This run uses the ASAP7 PDK with modified .lib files. The gates' delay, capacitance and power values were changed, so the results differ from those of the original ASAP7. The other PDK files (.lef, .gds, wire RC) are unchanged.

File: src/rtl/multi_pwm_dimmer.sv
// Multi-channel PWM dimmer: one shared period counter drives N_CH channels.
// Each channel either jumps to or fades toward its target duty, one step per fade interval.

module multi_pwm_dimmer_lane #(
    parameter int WIDTH = 4
) (
    input  logic             clk,
    input  logic             rst_n,
    input  logic             en,
    input  logic             boundary,
    input  logic             fade_step,
    input  logic             wr,
    input  logic [WIDTH-1:0] wr_duty,
    input  logic             wr_fade,
    input  logic [WIDTH-1:0] cnt,
    output logic             pwm,
    output logic             fading
);
    logic [WIDTH-1:0] act, act_nxt;
    logic [WIDTH-1:0] tgt, tgt_nxt;
    logic             mode, mode_nxt;

    // act only moves on a boundary and always from the pre-write tgt/mode
    always_comb begin
        tgt_nxt  = wr ? wr_duty : tgt;
        mode_nxt = wr ? wr_fade : mode;
        act_nxt  = act;
        if (boundary) begin
            if (!mode)
                act_nxt = tgt;
            else if (fade_step && act < tgt)
                act_nxt = act + 1'b1;
            else if (fade_step && act > tgt)
                act_nxt = act - 1'b1;
        end
    end

    always_ff @(posedge clk) begin
        if (!rst_n) begin
            act    <= '0;
            tgt    <= '0;
            mode   <= 1'b0;
            pwm    <= 1'b0;
            fading <= 1'b0;
        end else begin
            act    <= act_nxt;
            tgt    <= tgt_nxt;
            mode   <= mode_nxt;
            pwm    <= en && (cnt < act);
            // flag tracks the state being loaded, so it never lags the ramp
            fading <= mode_nxt && (act_nxt != tgt_nxt);
        end
    end
endmodule

module multi_pwm_dimmer #(
    parameter int N_CH     = 4,
    parameter int WIDTH    = 4,
    parameter int FADE_DIV = 1,
    localparam int CW      = (N_CH > 1) ? $clog2(N_CH) : 1
) (
    input  logic            clk,
    input  logic            rst_n,
    input  logic            en,
    input  logic            wr_en,
    input  logic [CW-1:0]   wr_ch,
    input  logic [WIDTH-1:0] wr_duty,
    input  logic            wr_fade,
    input  logic [CW-1:0]   sel,
    output logic [N_CH-1:0] pwm_out,
    output logic            led_out,
    output logic            period_tick,
    output logic [N_CH-1:0] fading
);
    localparam logic [WIDTH-1:0] CNT_MAX  = '1;
    localparam logic [7:0]       DIV_LAST = 8'(FADE_DIV - 1);

    logic [WIDTH-1:0] cnt;
    logic [7:0]       div;
    logic             boundary;
    logic             fade_step;

    assign boundary    = en && (cnt == CNT_MAX);
    assign fade_step   = boundary && (div == DIV_LAST);
    assign period_tick = boundary;

    // en=0 parks the counter at 0 so a resume starts a full period
    always_ff @(posedge clk) begin
        if (!rst_n)
            cnt <= '0;
        else if (!en)
            cnt <= '0;
        else
            cnt <= cnt + 1'b1;
    end

    always_ff @(posedge clk) begin
        if (!rst_n)
            div <= '0;
        else if (boundary)
            div <= (div == DIV_LAST) ? 8'd0 : div + 8'd1;
    end

    // out-of-range wr_ch matches no lane, so the write is dropped
    for (genvar i = 0; i < N_CH; i++) begin : g_lane
        multi_pwm_dimmer_lane #(.WIDTH(WIDTH)) u_lane (
            .clk       (clk),
            .rst_n     (rst_n),
            .en        (en),
            .boundary  (boundary),
            .fade_step (fade_step),
            .wr        (wr_en && (wr_ch == CW'(i))),
            .wr_duty   (wr_duty),
            .wr_fade   (wr_fade),
            .cnt       (cnt),
            .pwm       (pwm_out[i]),
            .fading    (fading[i])
        );
    end

    assign led_out = (int'(sel) < N_CH) ? pwm_out[sel] : 1'b0;
endmodule

File: config.mk
export PLATFORM = asap7
export DESIGN_NAME = multi_pwm_dimmer
export DESIGN_NICKNAME = d
export VERILOG_FILES = /design/src/rtl/multi_pwm_dimmer.sv
export SDC_FILE = /design/constraint.sdc
export NUM_CORES = 1
export LEC_CHECK = 0
export BC_NLDM_LIB_FILES = /design/modified/asap7sc7p5t_AO_RVT_FF_nldm_211120.lib /design/modified/asap7sc7p5t_INVBUF_RVT_FF_nldm_220122.lib /design/modified/asap7sc7p5t_OA_RVT_FF_nldm_211120.lib /design/modified/asap7sc7p5t_SIMPLE_RVT_FF_nldm_211120.lib /design/modified/asap7sc7p5t_SEQ_RVT_FF_nldm_220123.lib
export BUFFER_PORTS_ARGS = -buffer_cell BUFx3_ASAP7_75t_R
export CAP_MARGIN = 30
export CORE_ASPECT_RATIO = 0.9
export CORE_UTILIZATION = 55
export CORNER = BC
export CTS_CLUSTER_DIAMETER = 8
export DETAILED_ROUTE_END_ITERATION = 10
export PLACE_DENSITY = 0.8
export SYNTH_ARGS = -nofsm -noshare
export SYNTH_HDL_FRONTEND = slang
export SYNTH_SLANG_ARGS = --single-unit
File: constraint.sdc
# times in ps, capacitances in fF
create_clock -name clk -period 260 [get_ports clk]
set_input_delay 52 -clock clk [delete_from_list [all_inputs] [get_ports clk]]
set_output_delay 52 -clock clk [all_outputs]
set_load 10 [all_outputs]
File: asap7_excerpts/config.mk
# Some lines of asap7/config.mk
# The design's config.mk overrides what is set with ?=.
export DONT_USE_CELLS          = *x1p*_ASAP7* *xp*_ASAP7*
export DONT_USE_CELLS          += SDF* ICG*
export IO_PLACER_H             ?= M4
export IO_PLACER_V             ?= M5
export MIN_ROUTING_LAYER       ?= M2
export MIN_CLK_ROUTING_LAYER   ?= M4
export MAX_ROUTING_LAYER       ?= M7
File: asap7_excerpts/tech.lef
# Some lines of asap7/lef/asap7_tech_1x_201209.lef
LAYER M2
  TYPE ROUTING ;
  DIRECTION HORIZONTAL ;
  WIDTH 0.018 ;
  PITCH 0.045 0.036 ;
END M2
LAYER M3
  TYPE ROUTING ;
  DIRECTION VERTICAL ;
  PITCH 0.036 ;
  WIDTH 0.018 ;
END M3
LAYER M4
  TYPE ROUTING ;
  DIRECTION HORIZONTAL ;
  PITCH 0.048 ;
  WIDTH 0.024 ;
END M4
LAYER M5
  TYPE ROUTING ;
  DIRECTION VERTICAL ;
  PITCH 0.048 ;
  WIDTH 0.024 ;
END M5
LAYER M6
  TYPE ROUTING ;
  DIRECTION HORIZONTAL ;
  PITCH 0.064 ;
  WIDTH 0.032 ;
END M6
LAYER M7
  TYPE ROUTING ;
  DIRECTION VERTICAL ;
  PITCH 0.064 ;
  WIDTH 0.032 ;
  TYPE ROUTING ;
  DIRECTION VERTICAL ;
END M7
# Some lines of asap7/lef/asap7sc7p5t_28_R_1x_220121a.lef
SITE asap7sc7p5t
  CLASS CORE ;
  SIZE 0.054 BY 0.270 ;
END asap7sc7p5t
File: asap7_excerpts/setRC.tcl
# Some lines of asap7/setRC.tcl
# Resistance in kohm and capacitance in fF, per um of wire. Final timing uses extracted values instead.
set_layer_rc -layer M2 -resistance 4.62311E-02 -capacitance 1.84542E-01
set_layer_rc -layer M3 -resistance 3.63251E-02 -capacitance 1.53955E-01
set_layer_rc -layer M4 -resistance 2.03083E-02 -capacitance 1.89434E-01
set_layer_rc -layer M5 -resistance 1.93005E-02 -capacitance 1.71593E-01
set_layer_rc -layer M6 -resistance 1.18619E-02 -capacitance 1.76146E-01
set_layer_rc -layer M7 -resistance 1.25311E-02 -capacitance 1.47030E-01
set_wire_rc -signal -resistance 3.23151E-02 -capacitance 1.73323E-01
set_wire_rc -clock -resistance 5.13971E-02 -capacitance 1.44549E-01
File: asap7_excerpts/modified/cells.lib
/* modified .lib (not the original values) */
/* Excerpt of the modified library that the flow read. It holds, for a selection of cell families,
   the type with the most instances after synthesis. It also covers part of the worst setup path
   after synthesis. Some of that path's arcs have their delay table, with only the index points near
   the path's slews and loads. The other tables are samples, cut to their first index points. Units
   and nominal conditions, the same in each file, are given once. Other cells, attributes and tables
   are omitted. */
/* /design/modified/asap7sc7p5t_AO_RVT_FF_nldm_211120.lib (modified) */
library (asap7sc7p5t_AO_RVT_FF_nldm_211120) {
  delay_model : table_lookup;
  capacitive_load_unit (1,ff);
  leakage_power_unit : "1pW";
  time_unit : "1ps";
  voltage_unit : "1V";
  nom_voltage : 0.77;
  lu_table_template (delay_template_7x7_x1) {
    variable_1 : input_net_transition;
    variable_2 : total_output_net_capacitance;
  }
  cell (AO21x1_ASAP7_75t_R) {
    area : 0.08748;
    leakage_power () {
      value : 63.1516;
    }
    pin (Y) {
      direction : output;
      function : "(A1 * A2) + (B)";
      timing () {
        related_pin : "A1";
        timing_sense : positive_unate;
        timing_type : combinational;
        cell_rise (delay_template_7x7_x1) {
          index_1 ("5, 10, 20");
          index_2 ("0.72, 1.44, 2.88");
          values ( \
            "9.72135, 11.5147, 14.7269", \
            "10.4135, 12.2098, 15.4178", \
            "11.5596, 13.3888, 16.6308" \
          );
        }
      }
    }
    pin (A1) {
      direction : input;
      capacitance : 0.613808;
    }
    pin (A2) {
      direction : input;
      capacitance : 0.627831;
    }
    pin (B) {
      direction : input;
      capacitance : 0.628118;
    }
  }
}
/* /design/modified/asap7sc7p5t_INVBUF_RVT_FF_nldm_220122.lib (modified) */
library (asap7sc7p5t_INVBUF_RVT_FF_nldm_211120) {
  lu_table_template (delay_template_7x7_x1) {
    variable_1 : input_net_transition;
    variable_2 : total_output_net_capacitance;
  }
  cell (BUFx2_ASAP7_75t_R) {
    area : 0.0729;
    leakage_power () {
      value : 39.1404;
    }
    pin (Y) {
      direction : output;
      function : "A";
    }
    pin (A) {
      direction : input;
      capacitance : 0.542419;
    }
  }
  cell (BUFx3_ASAP7_75t_R) {
    area : 0.08748;
    pin (Y) {
      direction : output;
      function : "A";
      timing () {
        related_pin : "A";
        timing_sense : positive_unate;
        timing_type : combinational;
        cell_rise (delay_template_7x7_x1) {
          index_1 ("5, 10");
          index_2 ("5.76, 11.52");
          values ( \
            "10.0245, 13.3196", \
            "10.9519, 14.2423" \
          );
        }
      }
    }
    pin (A) {
      direction : input;
      capacitance : 0.651902;
    }
  }
  cell (INVx1_ASAP7_75t_R) {
    area : 0.04374;
    leakage_power () {
      value : 25.7668;
    }
    pin (Y) {
      direction : output;
      function : "!A";
    }
    pin (A) {
      direction : input;
      capacitance : 0.642693;
    }
  }
  cell (INVx5_ASAP7_75t_R) {
    area : 0.10206;
    pin (Y) {
      direction : output;
      function : "!A";
      timing () {
        related_pin : "A";
        timing_sense : negative_unate;
        timing_type : combinational;
        cell_rise (delay_template_7x7_x1) {
          index_1 ("5, 10");
          index_2 ("5.76, 11.52, 23.04");
          values ( \
            "5.37596, 8.08258, 13.3902", \
            "6.80532, 9.51194, 14.8614" \
          );
        }
      }
    }
    pin (A) {
      direction : input;
      capacitance : 3.03471;
    }
  }
}
/* /design/modified/asap7sc7p5t_OA_RVT_FF_nldm_211120.lib (modified) */
library (asap7sc7p5t_OA_RVT_FF_nldm_211120) {
  lu_table_template (delay_template_7x7_x1) {
    variable_1 : input_net_transition;
    variable_2 : total_output_net_capacitance;
  }
  cell (OA211x2_ASAP7_75t_R) {
    area : 0.11664;
    leakage_power () {
      value : 78.0077;
    }
    pin (Y) {
      direction : output;
      function : "(A1 * B * C) + (A2 * B * C)";
    }
    pin (A1) {
      direction : input;
      capacitance : 0.698104;
    }
    pin (A2) {
      direction : input;
      capacitance : 0.735841;
    }
    pin (B) {
      direction : input;
      capacitance : 0.563752;
    }
    pin (C) {
      direction : input;
      capacitance : 0.576967;
    }
  }
  cell (OA31x2_ASAP7_75t_R) {
    area : 0.2187;
    pin (Y) {
      direction : output;
      function : "(A1 * B1) + (A2 * B1) + (A3 * B1)";
      timing () {
        related_pin : "A2";
        timing_sense : positive_unate;
        timing_type : combinational;
        cell_rise (delay_template_7x7_x1) {
          index_1 ("5, 10, 20, 40");
          index_2 ("1.44, 2.88");
          values ( \
            "17.9223, 20.4344", \
            "19.0966, 21.6201", \
            "21.8195, 24.311", \
            "26.3669, 28.904" \
          );
        }
      }
    }
    pin (A1) {
      direction : input;
      capacitance : 1.26015;
    }
    pin (A2) {
      direction : input;
      capacitance : 1.2657;
    }
    pin (A3) {
      direction : input;
      capacitance : 1.49471;
    }
    pin (B1) {
      direction : input;
      capacitance : 0.717452;
    }
  }
}
/* /design/modified/asap7sc7p5t_SIMPLE_RVT_FF_nldm_211120.lib (modified) */
library (asap7sc7p5t_SIMPLE_RVT_FF_nldm_250407) {
  lu_table_template (delay_template_7x7) {
    variable_1 : input_net_transition;
    variable_2 : total_output_net_capacitance;
  }
  power_lut_template (power_template_7x7) {
    variable_1 : input_transition_time;
    variable_2 : total_output_net_capacitance;
  }
  cell (AND2x2_ASAP7_75t_R) {
    area : 0.08748;
    cell_leakage_power : 74.9394;
    leakage_power () {
      value : 74.9394;
    }
    pin (Y) {
      direction : output;
      function : "(A * B)";
      internal_power () {
        related_pin : "B";
        rise_power (power_template_7x7) {
          index_1 ("5, 10, 20");
          index_2 ("1.44, 2.88, 5.76");
          values ( \
            "0.421556, 0.435633, 0.449183", \
            "0.415182, 0.427487, 0.442407", \
            "0.40716, 0.414771, 0.430753" \
          );
        }
      }
    }
    pin (A) {
      direction : input;
      capacitance : 0.723875;
    }
    pin (B) {
      direction : input;
      capacitance : 0.738574;
    }
  }
  cell (AND3x1_ASAP7_75t_R) {
    area : 0.08748;
    pin (Y) {
      direction : output;
      function : "(A * B * C)";
      timing () {
        related_pin : "C";
        timing_sense : positive_unate;
        timing_type : combinational;
        cell_rise (delay_template_7x7) {
          index_1 ("5, 10, 20");
          index_2 ("1.44, 2.88");
          values ( \
            "14.015, 17.176", \
            "14.4871, 17.6498", \
            "15.3442, 18.5155" \
          );
        }
      }
    }
    pin (A) {
      direction : input;
      capacitance : 0.836252;
    }
    pin (B) {
      direction : input;
      capacitance : 0.783932;
    }
    pin (C) {
      direction : input;
      capacitance : 0.826134;
    }
  }
  cell (MAJx2_ASAP7_75t_R) {
    area : 0.13122;
    cell_leakage_power : 78.106;
    leakage_power () {
      value : 78.106;
    }
    pin (Y) {
      direction : output;
      function : "(A * B) + (A * C) + (B * C)";
      timing () {
        related_pin : "A";
        timing_sense : positive_unate;
        timing_type : combinational;
        cell_rise (delay_template_7x7) {
          index_1 ("5, 10, 20");
          index_2 ("1.44, 2.88, 5.76");
          values ( \
            "8.3729, 9.6683, 11.8843", \
            "9.1006, 10.394, 12.6046", \
            "10.5401, 11.8297, 14.0351" \
          );
        }
      }
    }
    pin (A) {
      direction : input;
      capacitance : 0.627085;
    }
    pin (B) {
      direction : input;
      capacitance : 1.18816;
    }
    pin (C) {
      direction : input;
      capacitance : 1.02321;
    }
  }
  cell (NAND2x1_ASAP7_75t_R) {
    area : 0.08748;
    cell_leakage_power : 37.2416;
    leakage_power () {
      value : 37.2416;
    }
    pin (Y) {
      direction : output;
      function : "(!A) + (!B)";
      timing () {
        related_pin : "A";
        timing_sense : negative_unate;
        timing_type : combinational;
        cell_rise (delay_template_7x7) {
          index_1 ("5, 10");
          index_2 ("0.72, 1.44");
          values ( \
            "6.5917, 8.29362", \
            "7.98488, 9.69697" \
          );
        }
      }
    }
    pin (A) {
      direction : input;
      capacitance : 1.40267;
    }
    pin (B) {
      direction : input;
      capacitance : 1.40471;
    }
  }
  cell (NOR2x1_ASAP7_75t_R) {
    area : 0.08748;
    cell_leakage_power : 26.1476;
    leakage_power () {
      value : 26.1476;
    }
    pin (Y) {
      direction : output;
      function : "(!A * !B)";
      timing () {
        related_pin : "A";
        timing_sense : negative_unate;
        timing_type : combinational;
        cell_rise (delay_template_7x7) {
          index_1 ("5, 10");
          index_2 ("0.72, 1.44");
          values ( \
            "6.0407, 7.72253", \
            "7.12574, 8.86125" \
          );
        }
      }
    }
    pin (A) {
      direction : input;
      capacitance : 1.547;
    }
    pin (B) {
      direction : input;
      capacitance : 1.56795;
    }
  }
  cell (OR3x1_ASAP7_75t_R) {
    area : 0.08748;
    cell_leakage_power : 61.1576;
    leakage_power () {
      value : 61.1576;
    }
    pin (Y) {
      direction : output;
      function : "(A) + (B) + (C)";
      timing () {
        related_pin : "B";
        timing_sense : positive_unate;
        timing_type : combinational;
        cell_fall (delay_template_7x7) {
          index_1 ("5, 10");
          index_2 ("0.72, 1.44");
          values ( \
            "14.797, 16.7717", \
            "15.6116, 17.5811" \
          );
        }
      }
    }
    pin (A) {
      direction : input;
      capacitance : 0.705991;
    }
    pin (B) {
      direction : input;
      capacitance : 0.662242;
    }
    pin (C) {
      direction : input;
      capacitance : 0.697969;
    }
  }
  cell (XNOR2x2_ASAP7_75t_R) {
    area : 0.16038;
    cell_leakage_power : 61.746;
    leakage_power () {
      value : 61.746;
    }
    pin (Y) {
      direction : output;
      function : "(A * B) + (!A * !B)";
      internal_power () {
        related_pin : "B";
        rise_power (power_template_7x7) {
          index_1 ("5, 10, 20");
          index_2 ("1.44, 2.88");
          values ( \
            "0.858444, 0.871992", \
            "0.850243, 0.86298", \
            "0.845272, 0.858263" \
          );
        }
      }
    }
    pin (A) {
      direction : input;
      capacitance : 1.08224;
    }
    pin (B) {
      direction : input;
      capacitance : 1.01434;
    }
  }
  cell (XOR2x2_ASAP7_75t_R) {
    area : 0.16038;
    pin (Y) {
      direction : output;
      function : "(A * !B) + (!A * B)";
      timing () {
        related_pin : "B";
        timing_sense : non_unate;
        timing_type : combinational;
        cell_fall (delay_template_7x7) {
          index_1 ("10, 20");
          index_2 ("1.44, 2.88");
          values ( \
            "11.1797, 12.6221", \
            "12.4841, 13.9252" \
          );
        }
      }
    }
    pin (A) {
      direction : input;
      capacitance : 0.995826;
    }
    pin (B) {
      direction : input;
      capacitance : 1.08174;
    }
  }
}
/* /design/modified/asap7sc7p5t_SEQ_RVT_FF_nldm_220123.lib (modified) */
library (asap7sc7p5t_SEQ_RVT_FF_nldm_220123) {
  lu_table_template (delay_template_7x7) {
    variable_1 : input_net_transition;
    variable_2 : total_output_net_capacitance;
  }
  power_lut_template (passive_power_template_7x1) {
    variable_1 : input_transition_time;
  }
  cell (DFFHQNx1_ASAP7_75t_R) {
    area : 0.2916;
    leakage_power () {
      value : 61.7862;
    }
    pin (QN) {
      direction : output;
      function : "IQN";
      timing () {
        related_pin : "CLK";
        timing_sense : non_unate;
        timing_type : rising_edge;
        cell_rise (delay_template_7x7) {
          index_1 ("5, 10, 20");
          index_2 ("0.72, 1.44, 2.88");
          values ( \
            "30.0419, 33.0067, 37.8543", \
            "31.4417, 34.3712, 39.2243", \
            "33.7236, 36.6902, 41.5369" \
          );
        }
      }
    }
    pin (CLK) {
      direction : input;
      capacitance : 0.53767;
      internal_power () {
        when : "(!D * !QN)";
        fall_power (passive_power_template_7x1) {
          index_1 ("5, 10, 20");
          values ( \
            "0.810231, 0.803691, 0.79787" \
          );
        }
      }
    }
    pin (D) {
      direction : input;
      capacitance : 0.639991;
    }
    ff (IQN,IQNN) {
      clocked_on : "CLK";
      next_state : "!D";
    }
  }
}
# results with the modified .lib
Word level (Yosys, flattened, before mapping)
Cells that the tools add are included.
{ "word_totals": {"register_bits": 56, "inputBits": 13, "output_inout_bits": 10, "word_cells": 105} }
{ "classes": {"n_addsub": 10, "order_cmp": 13, "n_eq_ne": 8, "mux": 27, "n_reduce_logical": 25} }
{ "op_table": {"columns": ["cell", "n"], "rows": [
  ["$mux 4", 20],
  ["$lt 4x4->1", 8],
  ["$logic_and 1x1->1", 22],
  ["$add 4x1->4 const B", 5],
  ["$gt 4x4->1", 4],
  ["$ne 4x4->1", 4],
  ["$sub 4x1->4 const B", 4],
  ["$add 8x1->8 const B", 1],
  ["$logic_not 8->1", 1],
  ["$mux 8", 1],
  ["$mux 1", 5],
  ["$eq 2x2->1 const B", 2],
  ["$eq 4x4->1 const B", 1],
  ["$lt 2x3->1 const B", 1],
  ["$bmux 1 s2", 1],
  ["$eq 2x1->1 const B", 1],
  ["$logic_not 2->1", 1],
  ["$reduce_and 2->1", 1]
]} }

Logic depth before layout (Yosys ltp)
{ "logic_depth": {"word_depth": 10, "mapped_depth": 13, "mapped_depth_nobuf": 10} }

Hierarchy
A second synthesis with hierarchy kept.
{ "unflattened": {"cells_unflattened": 590, "hier_area_um2": 69.620} }
{ "modules_own_cells": {"columns": ["mod", "n_inst", "cells_per_inst", "area_per_inst_um2", "seq_area_each_um2"], "rows": [
  ["multi_pwm_dimmer_lane", 4, 129, 15.119, 3.208],
  ["multi_pwm_dimmer", 1, 74, 9.142, 3.499]
]} }

Least setup slack after synthesis
OpenSTA, ideal clock, no wires.
{ "synth_path": {"kind": "input to register", "from": "input en", "to": "register g_lane[0].u_lane.fading", "setup_ps": 13.4, "arrival_time_ps": 212.7, "required_ps": 246.6, "path_slack_ps": 33.8, "stages": 12, "n_path_buf": 4, "cell_sequence": "BUFx2 > INVx1 > OR3x1 > BUFx6f > INVx5 > BUFx3 > BUFx2 > OA22x2 > AND3x1 > XOR2x2 > NAND2x1 > OA31x2"} }
{ "synth_via": {"elab_chain_cells": 9, "elab_cells_between_ends": 10, "classes_between": "eq/ne (1); mux (4); reduce/logical (5)"} }
{ "synth_rtl": {"columns": ["element", "line_no", "text"], "rows": [
  ["start, declared", "64", "input logic en,"],
  ["$logic_and 1x1->1 *", "83", "assign boundary = en && (cnt == CNT_MAX);"],
  ["net period_tick", "72", "output logic period_tick,"],
  ["$logic_and 1x1->1", "84", "assign fade_step = boundary && (div == DIV_LAST);"],
  ["$logic_and 1x1->1", "33", "else if (fade_step && act > tgt)"],
  ["$mux 4", "33", null],
  ["$mux 4", "31", "else if (fade_step && act < tgt)"],
  ["$mux 4", "29", "if (!mode)"],
  ["$mux 4 *", "28", "if (boundary) begin"],
  ["$ne 4x4->1 *", "51", "fading <= mode_nxt && (act_nxt != tgt_nxt);"],
  ["$logic_and 1x1->1 *", "51", null],
  ["end signal, assigned", "51", null],
  ["end, declared", "17", "output logic fading"]
]} }
Mark *: on every way through the listed nets, which the timed path passes. The rest lies on a longest branch.
A chain may end at the register's enable or synchronous reset.

Final worst setup path
{ "layout_path": {"from": "register g_lane[1].u_lane.act[1]", "to": "register g_lane[1].u_lane.fading"} }
{ "layout_via": {"elab_chain_cells": 8, "elab_cells_between_ends": 12, "classes_between": "add/sub (2); order compare (2); eq/ne (1); mux (4); reduce/logical (3)"} }
{ "layout_rtl": {"columns": ["element", "line_no", "text"], "rows": [
  ["start, declared", "19", "logic [WIDTH-1:0] act, act_nxt;"],
  ["start signal, assigned", "46", "act <= act_nxt;"],
  ["$gt 4x4->1", "33", null],
  ["$logic_and 1x1->1", "33", null],
  ["$mux 4", "33", null],
  ["$mux 4", "31", null],
  ["$mux 4", "29", null],
  ["$mux 4 *", "28", null],
  ["$ne 4x4->1 *", "51", null],
  ["$logic_and 1x1->1 *", "51", null],
  ["end signal, assigned", "51", null],
  ["end, declared", "17", null]
]} }
Mark *: on every way between the ends. The rest lies on a longest branch, timed or not.

Use of the excerpt's cells after synthesis
{ "synth_cells_by_type": {"columns": ["lib_cell", "n", "total_area_um2"], "rows": [
  ["DFFHQNx1", 56, 16.330],
  ["AND2x2", 43, 3.762],
  ["BUFx2", 41, 2.989],
  ["INVx1", 40, 1.750],
  ["AO21x1", 31, 2.712],
  ["AND3x1", 28, 2.449],
  ["NOR2x1", 27, 2.362],
  ["NAND2x1", 20, 1.750],
  ["XNOR2x2", 19, 3.047],
  ["XOR2x2", 18, 2.887],
  ["OA211x2", 16, 1.866],
  ["OR3x1", 15, 1.312],
  ["MAJx2", 9, 1.181],
  ["OA31x2", 3, 0.656],
  ["BUFx3", 2, 0.175],
  ["INVx5", 1, 0.102],
  ["types not in the excerpt (28)", 96, 12.583],
  ["all cells", 465, 57.912]
]} }

Cell delays on the worst setup path before layout
OpenSTA, ideal clock, no wires.
{ "synth_launch": {"kind": "input to register", "input_arrival_ps": 52.0} }
{ "synth_path_arcs": {"columns": ["lib_cell", "pins", "edges", "in_slew_ps", "fanout", "load_fF", "cell_delay_ps", "t_out_ps"], "rows": [
  ["BUFx2", "A -> Y", "rise -> rise", 0.0, 9, 7.28, 12.2, 64.2],
  ["INVx1", "A -> Y", "rise -> fall", 15.1, 1, 0.66, 5.6, 69.8],
  ["OR3x1", "B -> Y", "fall -> fall", 6.3, 1, 1.25, 16.5, 86.3],
  ["BUFx6f", "A -> Y", "fall -> fall", 8.6, 8, 8.06, 9.7, 96.0],
  ["INVx5", "A -> Y", "fall -> rise", 6.4, 5, 6.89, 6.3, 102.3],
  ["BUFx3", "A -> Y", "rise -> rise", 8.8, 10, 8.34, 12.2, 114.5],
  ["BUFx2", "A -> Y", "rise -> rise", 12.2, 10, 18.20, 23.6, 138.0],
  ["OA22x2", "A2 -> Y", "rise -> rise", 35.2, 1, 0.83, 20.6, 158.7],
  ["AND3x1", "C -> Y", "rise -> rise", 6.8, 2, 2.65, 16.8, 175.5],
  ["XOR2x2", "B -> Y", "rise -> fall", 14.2, 1, 1.36, 11.7, 187.2],
  ["NAND2x1", "A -> Y", "fall -> rise", 4.7, 1, 1.25, 7.7, 194.9],
  ["OA31x2", "A2 -> Y", "rise -> rise", 10.6, 1, 0.64, 17.8, 212.7]
]} }
{ "synth_capture": {"arrival_time_ps": 212.7, "required_ps": 246.6, "path_slack_ps": 33.8} }

# results with the modified .lib
==> impl_metrics.ini <==
[outcome]
outcome = complete, no violations

[sta]
finalMaxSlewViolations = 0
skew_ps = 3.415
relSlewSlack_pct = 76.42
post-route-period-util_pct = 87.98
min_period_ps = 228.7
worst_slew_pin_slew_ps = 75.44
finalHoldViolations = 0
finalSetupTns_ps = 0
max_freq_mhz = 4372
grt_setup_unrepaired = false
setup_viol = 0

[die]
die-width_um = 12.82
num_rows = 35
die_y_um = 11.73
fp.dieArea_sq_um = 150.4
start_util_pct = 57.03
core_sq_um = 101.6
num_io_pins = 23

[layout]
fin_area_sq_um = 60.22
fin_cells = 533
fillers = 528
multi_input_area_sq_um = 35.95
seq_area_sq_um = 16.33
final_core_util_pct = 59.30
drive_above_1_share_pct = 39.74
num-nets-final = 476
area_delta_synth_final_pct = 3.977
antenna_cells = 0

[synth]
synth_nets = 478
syn_area_sq_um = 57.91
yosysTopAreaCell = DFFHQNx1
synth.top_cell.area_share_pct = 28.20
ys_warn_count = 1
ys_ff_latch = 56
yosys-top-cells-area = DFFHQNx1 28%, AND2x2 6.5%, XNOR2x2 5.3%
synthFlopType = DFFHQNx1
syn_inst = 465
synthTopCellsByCount = 56 x DFFHQNx1, 43 x AND2x2, 41 x BUFx2, 40 x INVx1, 31 x AO21x1
ys_types = 44
yosysMostFrequentCell = DFFHQNx1
avgSynthCellArea_sq_um = 0.1245
ys_seq_area_share_pct = 28.20
async_reset_ff_share_pct = 0

[clock_tree]
cts_num_sinks = 56
cts.clk_slew.worst_paths_ps = 18
cts_max_level = 2
cts.repair.resized = 0
postCtsSetupBuffers = 0
clk_path_buf_depth = 2
cts_root_buf = BUFx4
clk_latency_ps = 28
cts_tree = done
cts_made_buffers = 5
ctsHoldBuffers = 0

[power]
power.density_nw_per_um2 = 10140
swShare_pct = 27.30
power_frac_seq_pct = 61.7
power_leakage_nw = 25.34
ir_worst_vdd_uv = 3600
clock_power_share_pct = 24.0
p_comb_share_pct = 14.3
p_total_w = 0.0006106
intPower_w = 0.0004439
switching_power_w = 0.0001667

[detailed_routing]
drcViolationCount = 0
wl_m2_um = 404
drt_wl_total_mm = 1.036
wl_m4_um = 111
postRouteAntennaNets = 0
wl_per_cell_um = 1.944
drtIter0Drc = 123
drt_pass1_iterations = 4
wl_m3_um = 499
vias_per_cell = 7.475
num_vias = 3984

[critical_path]
cp_common_cell = AO22x1
max_stage_delay_ps = 45
crit_chain = INVx1 -> OA211x2 -> AO22x1 -> OR3x1 -> AO221x1 -> AO21x1 -> AO22x1 -> XOR2x2 -> OA31x2
rrSetupSlack_ps = 31
cp.arrival_ps = 251
setup.worst_path.start_class = flop
critPathSlowestCell = DFFHQNx1
worstSetupEndpointType = flop
critPathMaxFanout = 6
required_ps = 282
critical_path_class = flop to flop

[place]
finalWeightedCongestion = 0.5891
port_buffers = 22
dpl.hpwl_um = 784.3
dpl_cell_area_sq_um = 59.56
dp_cells = 526

[worst_hold_path]
hold_class = primary input to flop

[global_route]
grt-ovfl-total = 0
grt_pass1_wl_mm = 1.701
grt_usage_pct = 8.622
grt_start_max_net_pins = 49
grt_pass1_vias = 3646

[job]
cap_viol_max_count = 0
## final timing paths
check / start / end / cells after the start
max: g_lane[1].u_lane.act[1]$_SDFF_PN0_ / g_lane[1].u_lane.fading$_SDFF_PN0_ / 9
max reg2reg: g_lane[1].u_lane.act[1]$_SDFF_PN0_ / g_lane[1].u_lane.fading$_SDFF_PN0_ / 9
min reg2reg: cnt[0]$_SDFF_PN0_ / cnt[0]$_SDFF_PN0_ / 2
min: en / g_lane[1].u_lane.pwm$_SDFF_PN0_ / 2
## cells by family (layout without fill, tap and decap cells)
kind of cell	count (synthesis)	after routing	share of synthesized area [%]
XOR/XNOR	39	39	10.85
adder cells (fa/ha/maj)	9	9	2.039
AND/OR/NAND/NOR	163	163	25.65
flip-flops	56	56	28.20
AO/OA/AOI/OAI	109	109	23.54
buffers and inverters	89	87	9.718
## final cells by class
type / count / area share [%]
Clock buffer: 6 / 0.9685
Clock inverter: 1 / 0.1211
Inverter: 42 / 3.172
Multi-Input combinational cell: 320 / 59.71
Sequential cell: 56 / 27.12
Tap cell: 70 / 3.390
Timing Repair Buffer: 38 / 5.521
## through the flow
step,hold slack (ps),setup WS (ps)
4_1_cts,30.84,34.40
6_report,28.82,31.26
2_1_floorplan,36.43,33.83
5_1_grt,29.98,26.79
3_5_place_dp,40.63,24.48
3_3_place_gp,40.14,24.85
## worst max-delay path: cells and delay by family (launching register included)
| kind | cells | cell delay (ps) |
|---|---|---|
| AOI/OAI and AO/OA | 6 | 121 |
| DFF | 1 | 45 |
| and+or+nand+nor | 1 | 17 |
| xor gates and xnor gates | 1 | 15 |
| buffers and inverters | 1 | 22 |
## cells in the final DEF (no fill, tap or decap), types with 4 or more instances in the layout
cell,count
OA211x2,16
XOR2x2,18
AO221x1,7
INVx1,40
XNOR2x2,19
OR3x1,15
OA22x2,4
AO22x1,6
OA21x2,8
OAI21x1,10
AND4x1,5
MAJx2,9
AOI21x1,7
AO21x1,31
AND3x1,28
OR4x1,8
OR2x2,8
DFFHQNx1,56
NAND2x1,20
BUFx3,38
AND2x2,43
AO211x2,4
BUFx4,5
NOR2x1,27
AND5x1,4
## state kept, by name (all words and copies together), names as in the netlist
name and flops:
cnt 4, g_lane.u_lane.act 16, g_lane.u_lane.pwm 4, g_lane.u_lane.fading 4
g_lane.u_lane.mode 4, g_lane.u_lane.tgt 16, div 8
## metal layers
layer	GRT usage [%]	share of wire, %	vias to the layer above
M7	0	0	-
M6	0	0	0
M5	1.856	2.0	0
M4	2.018	11	23
M3	17.08	48	255
M2	20.84	39	2140
M1	-	-	1566
## power by group through the flow
| stage | combinational, W | clock, W | sequential (W) |
|---|---|---|---|
| after floorplan | 0.0000797 | 0 | 0.000384 |
| after global placement | 0.0000857 | 0 | 0.000390 |
| after detailed placement | 0.0000867 | 0 | 0.000390 |
| after CTS | 0.0000870 | 0.000149 | 0.000378 |
| after global routing | 0.0000908 | 0.000157 | 0.000378 |
| final | 0.0000870 | 0.000147 | 0.000377 |
Note: power is estimated with default switching activity, not from simulation.
